## src/rtl/char_normalizer.sv

```systemverilog
// ============================================================================
// char_normalizer: folds case, collapses blank runs, drops illegal bytes, FIFO.
// Optional macro WS_CONTROL_AS_BLANK_EN treats tab/LF/CR as blank.
// Revision: 1.0
// ============================================================================
`default_nettype none

module char_normalizer #(
    parameter int DEPTH = 8
) (
    input  logic                     clk,
    input  logic                     reset,
    input  logic [7:0]               in_data,
    input  logic                     in_valid,
    output logic                     in_ready,
    output logic [7:0]               out_data,
    output logic                     out_valid,
    input  logic                     out_ready,
    output logic [$clog2(DEPTH):0]   count,
    output logic [7:0]               err_cnt
);
    localparam int AW = $clog2(DEPTH);

    typedef enum logic [1:0] {
        S_START = 2'd0,
        S_WORD  = 2'd1,
        S_GAP   = 2'd2
    } state_t;

    state_t           state;
    logic [7:0]       mem [DEPTH];
    logic [AW:0]      wr_ptr;
    logic [AW:0]      rd_ptr;

    logic             full;
    logic             empty;
    logic             is_blank;
    logic             is_nul;
    logic             is_upper;
    logic             is_print;
    logic             is_illegal;
    logic             accept;
    logic             push;
    logic             pop;
    logic [7:0]       push_data;

    assign full  = (wr_ptr[AW] != rd_ptr[AW]) && (wr_ptr[AW-1:0] == rd_ptr[AW-1:0]);
    assign empty = (wr_ptr == rd_ptr);

    assign in_ready  = !full;
    assign out_valid = !empty;
    // Masked while empty so the head reads 0x00 after reset regardless of memory contents.
    assign out_data  = empty ? 8'h00 : mem[rd_ptr[AW-1:0]];
    assign count     = wr_ptr - rd_ptr;

`ifdef WS_CONTROL_AS_BLANK_EN
    assign is_blank = (in_data == 8'h20) || (in_data == 8'h09) ||
                      (in_data == 8'h0A) || (in_data == 8'h0D);
`else
    assign is_blank = (in_data == 8'h20);
`endif
    assign is_nul     = (in_data == 8'h00);
    assign is_upper   = (in_data >= 8'h41) && (in_data <= 8'h5A);
    assign is_print   = (in_data >= 8'h21) && (in_data <= 8'h7E);
    assign is_illegal = !(is_blank || is_nul || is_print);

    assign accept = in_valid && in_ready;
    assign pop    = out_valid && out_ready;

    always_comb begin
        push      = 1'b0;
        push_data = in_data;
        if (accept) begin
            if (is_nul) begin
                push      = 1'b1;
                push_data = 8'h00;
            end else if (is_blank) begin
                // Only the first blank after a word survives; later blanks collapse into it.
                push      = (state == S_WORD);
                push_data = 8'h20;
            end else if (is_print) begin
                push      = 1'b1;
                push_data = is_upper ? (in_data + 8'h20) : in_data;
            end
        end
    end

    always_ff @(posedge clk) begin
        if (!reset && push) begin
            mem[wr_ptr[AW-1:0]] <= push_data;
        end
    end

    always_ff @(posedge clk) begin
        if (reset) begin
            wr_ptr  <= '0;
            rd_ptr  <= '0;
            err_cnt <= 8'h00;
            state   <= S_START;
        end else begin
            if (push) begin
                wr_ptr <= wr_ptr + 1'b1;
            end
            if (pop) begin
                rd_ptr <= rd_ptr + 1'b1;
            end
            if (accept && is_illegal && (err_cnt != 8'hFF)) begin
                err_cnt <= err_cnt + 8'h01;
            end
            if (accept && !is_illegal) begin
                if (is_nul) begin
                    state <= S_START;
                end else if (is_blank) begin
                    if (state == S_WORD) begin
                        state <= S_GAP;
                    end
                end else begin
                    state <= S_WORD;
                end
            end
        end
    end

endmodule

`default_nettype wire

```

## config.mk

```make
export PLATFORM = asap7
export DESIGN_NAME = char_normalizer
export DESIGN_NICKNAME = d
export VERILOG_FILES = /design/src/rtl/char_normalizer.sv
export SDC_FILE = /design/constraint.sdc
export NUM_CORES = 1
export LEC_CHECK = 0
export BUFFER_PORTS_ARGS = -buffer_cell BUFx4_ASAP7_75t_R
export CELL_PAD_IN_SITES_DETAIL_PLACEMENT = 0
export CELL_PAD_IN_SITES_GLOBAL_PLACEMENT = 2
export CORE_MARGIN = 2
export CORE_UTILIZATION = 37
export CORNER = BC
export DETAILED_ROUTE_END_ITERATION = 10
export PLACE_DENSITY = 0.85
export SLEW_MARGIN = 20
export SYNTH_ARGS = -nofsm -noshare
export SYNTH_HDL_FRONTEND = slang
export SYNTH_SLANG_ARGS = --single-unit
```

## constraint.sdc

```tcl
# times in ps, capacitances in fF
create_clock -name clk -period 250 [get_ports clk]
set_input_delay 75 -clock clk [delete_from_list [all_inputs] [get_ports clk]]
set_output_delay 75 -clock clk [all_outputs]
set_load 0.5 [all_outputs]
```

==> impl_results.md <==
- Overflow after GRT: 0
- Failing checks: setup timing
- Main flop type after synthesis: DFFHQNx1
- Yosys reg bits: 85
- Share of layout cells above drive strength 1: 38.67%
- Peak VDD IR: 4107 uV
- Per-cell routed wire length: 2.083 um
- Leak: 58.17 nW
- First drt pass iteration count: 3
- Core area: 172.2 um^2
- Hold EP: mem[3][1]$_DFFE_PP_
- CTS Hold Buffers Added: 0
- Result of the run: finished with violations
- Clock sinks: 85
- Worst Skew: 2.623 ps
- Die span in x: 17.38 um
- Clock tree from TritonCTS: done
- # IOs: 34
- Die Span Y: 17.38 um
- Cells on Worst Hold Path: 1
- Clk slew on worst S/H paths: 19 ps
- All-Layer GR Usage: 5.933%
- Slowest stage delay, CP: 44 ps
- Slew @ Worst Pin: 66.27 ps
- R2R depth: 10
- Pins Over Slew Limit: 0
- Detail Route Antenna Nets: 0
- # rows: 48
- Number of global-route vias before repair: 4545
- Nature of the critical path endpoint: output pin
- RSZ-0062 raised after global routing: true
- Final instance area: 79.96 um^2
- Setup TNS: -482.8 ps
- Post-synthesis net count: 524
- Crit path buffers/inverters: 3
- # DRC: 0
- Total Wirelength: 1450 um
- Fillcell total: 895
- CP Data Arrival Time: 224 ps
- Share of the synthesized area in the top cell type: 37.42%
- Via Count: 4888
- Diode count: 0
- Worst r2r src: rd_ptr[2]$_SDFFE_PP0P_
- Ys Warns: 1
- Synth Cell Area: 66.24 um^2
- Buffers added on ports: 33
- Final HPWL DP: 1075 um
- Initial Util: 38.47%
- Reg2Reg Setup Slack: 11 ps
- M3 WL post-DR: 720 um
- CTS buffer count: 9
- Placed Area: 74.90 um^2
- Crit path kind: flip-flop to output pin
- Pwr Density: 15700 nW/um^2
- Final Hold Fails: 0
- First DRT Iteration DRCs: 139
- M4 WL: 93 um
- M2 WL: 596 um
- Largest net degree at the start of global routing: 28
- Slowest CP cell: DFFHQNx1
- Worst reg2reg path endpoint: mem[2][5]$_DFFE_PP_
- Die Area: 302.0 um^2
- Post-synthesis sequential area ratio: 37.42%
- Post-synth cell types: 35
- P&R area growth vs syn: 20.71%
- Clock tree buffer depth: 2
- Max Freq: 3347 MHz
- Async S/R FF share, synth: 0%
- Cell family with most CP delay: compound AO/OA/AOI/OAI gates
- Largest cells by area after synthesis: DFFHQNx1, AND4x1, AOI21x1
- Most common cell in the netlist: DFFHQNx1
- Hold Crit Class: flip-flop to flip-flop
- Synth Instances: 510
- Worst rel slew slack: 79.29%
- H-tree levels: 3
- Max-cap violations: 0
- Data required time at the worst endpoint: 175 ps
- Placer Congestion: 0.5490
- Top cells by instance count after synthesis: DFFHQNx1, INVx1, AND4x1
- Mapped Avg Cell Area: 0.1299 um^2
- Setup violators final: 13
- Critical path launch point type: flip-flop
- Synth area leader: DFFHQNx1
- Vias per inst: 7.023
- Tmin final: 298.8 ps
- Worst-path cell chain: BUFx3 > BUFx6f > NAND2x1 > OA211x2 > OR3x1 > OA211x2 > BUFx6f
- Min-delay src: mem[3][1]$_DFFE_PP_
- First-pass GRT wire length: 2305 um
- Insertion delay to the later sink of the worst-skew pair: 48 ps
- Final Cycle Share: 119.5%
- Total power: 1.255 mW
- Critical path fanouts, max: 7
- Worst setup margin: -48.80 ps
- Cell at the root of the clock tree: BUFx4
- Final nets: 609
worst register-to-register path: stages (launching register included):
cell and delay [ps]:
DFFHQNx1 43, BUFx3 18, XNOR2x2 20, AND4x2 29, INVx2 9, BUFx3 16
AND3x1 14, BUFx6f 20, BUFx6f 25, NAND3x2 17, OA21x2 23
per-stage QoR:
step	hold slack, ps	utilization, %	setup slack (ps)	std cells
global route	37.77	46.44	-56.74	696
floorplan	35.20	-	-2.325	510
finish	36.26	46.44	-48.80	696
CTS	36.58	45.95	-50.52	689
detailed placement	36.43	43.50	-23.30	660
global placement	36.00	43.50	-22.58	660
registers in the layout (all words and copies together), names as in the netlist, named ones only:
name	flops
wr_ptr	4
mem	64
rd_ptr	4
err_cnt	8
state	2
worst max path at each step:
stage | from | endpoint | slack (ps) | cells past startpoint
2_1_floorplan | in_data[4] | mem[5][5]$_DFFE_PP_ | -2 | 7
3_3_place_gp | in_data[4] | mem[3][5]$_DFFE_PP_ | -23 | 8
3_5_place_dp | in_data[4] | mem[3][5]$_DFFE_PP_ | -23 | 8
4_1_cts | flip-flop | out_data[6] | -51 | 7
5_1_grt | rd_ptr[0]$_SDFFE_PP0P_ | out_data[6] | -57 | 6
6_report | flip-flop | out_data[1] | -49 | 7
routing by layer:
metal / global-route usage, % / part of all wire, %
M2: 13.42 / 41
M3: 11.91 / 50
M4: 1.592 / 6.4
M5: 1.774 / 2.7
M6: 0 / 0
M7: 0 / 0
cell type report:
cell class / count / area, um^2 / area share (%)
sequential: 85 / 24.79 / 31.00
multi-input combinational: 315 / 34.89 / 43.64
tap: 96 / 2.799 / 3.501
clock buffer: 14 / 1.691 / 2.115
clock inverter: 2 / 0.1458 / 0.1823
inverter: 72 / 3.237 / 4.048
timing repair buffer: 112 / 12.41 / 15.52
report_power, final:
group	switching (mW)	internal (mW)
registers	0.0221	0.563
clock network	0.179	0.168
logic	0.133	0.190
cells in the final DEF (no fill, tap or decap), drive strengths merged, types with 3 or more instances in the layout:
| master | Yosys | layout |
|---|---|---|
| BUF | 38 | 126 |
| DFFHQN | 85 | 85 |
| INV | 72 | 74 |
| AND4 | 54 | 54 |
| AOI21 | 35 | 35 |
| OA211 | 34 | 34 |
| AO21 | 33 | 33 |
| NAND2 | 30 | 30 |
| OR3 | 22 | 22 |
| AND3 | 17 | 17 |
| AND2 | 13 | 13 |
| NOR2 | 12 | 12 |
| AO31 | 10 | 10 |
| OA21 | 9 | 9 |
| OR4 | 9 | 9 |
| XNOR2 | 8 | 8 |
| OAI21 | 5 | 5 |
| OR5 | 4 | 4 |
| OR2 | 4 | 4 |
| NAND3 | 4 | 4 |
| XOR2 | 3 | 3 |
| NOR3 | 3 | 3 |
kinds of logic (layout without fill, tap and decap cells):
group	Yosys count	after routing	share of synthesized area, %
AND/OR/NAND/NOR	173	173	25.71
AO/OA/AOI/OAI	129	129	23.44
buffers and inverters	110	200	10.13
flip-flops	85	85	37.42
XOR/XNOR	11	11	2.685
adder cells (fa/ha/maj)	2	2	0.6163
repair_timing:
item | 4_1_cts | 5_1_grt
gates resized for setup | 42 | 5
setup endpoints to repair | 13 | 15
pin swaps | 32 | 12
gates cloned | 2 | 0
setup buffers | 12 | 7
No activity file was read; power rests on OpenSTA's default activity.
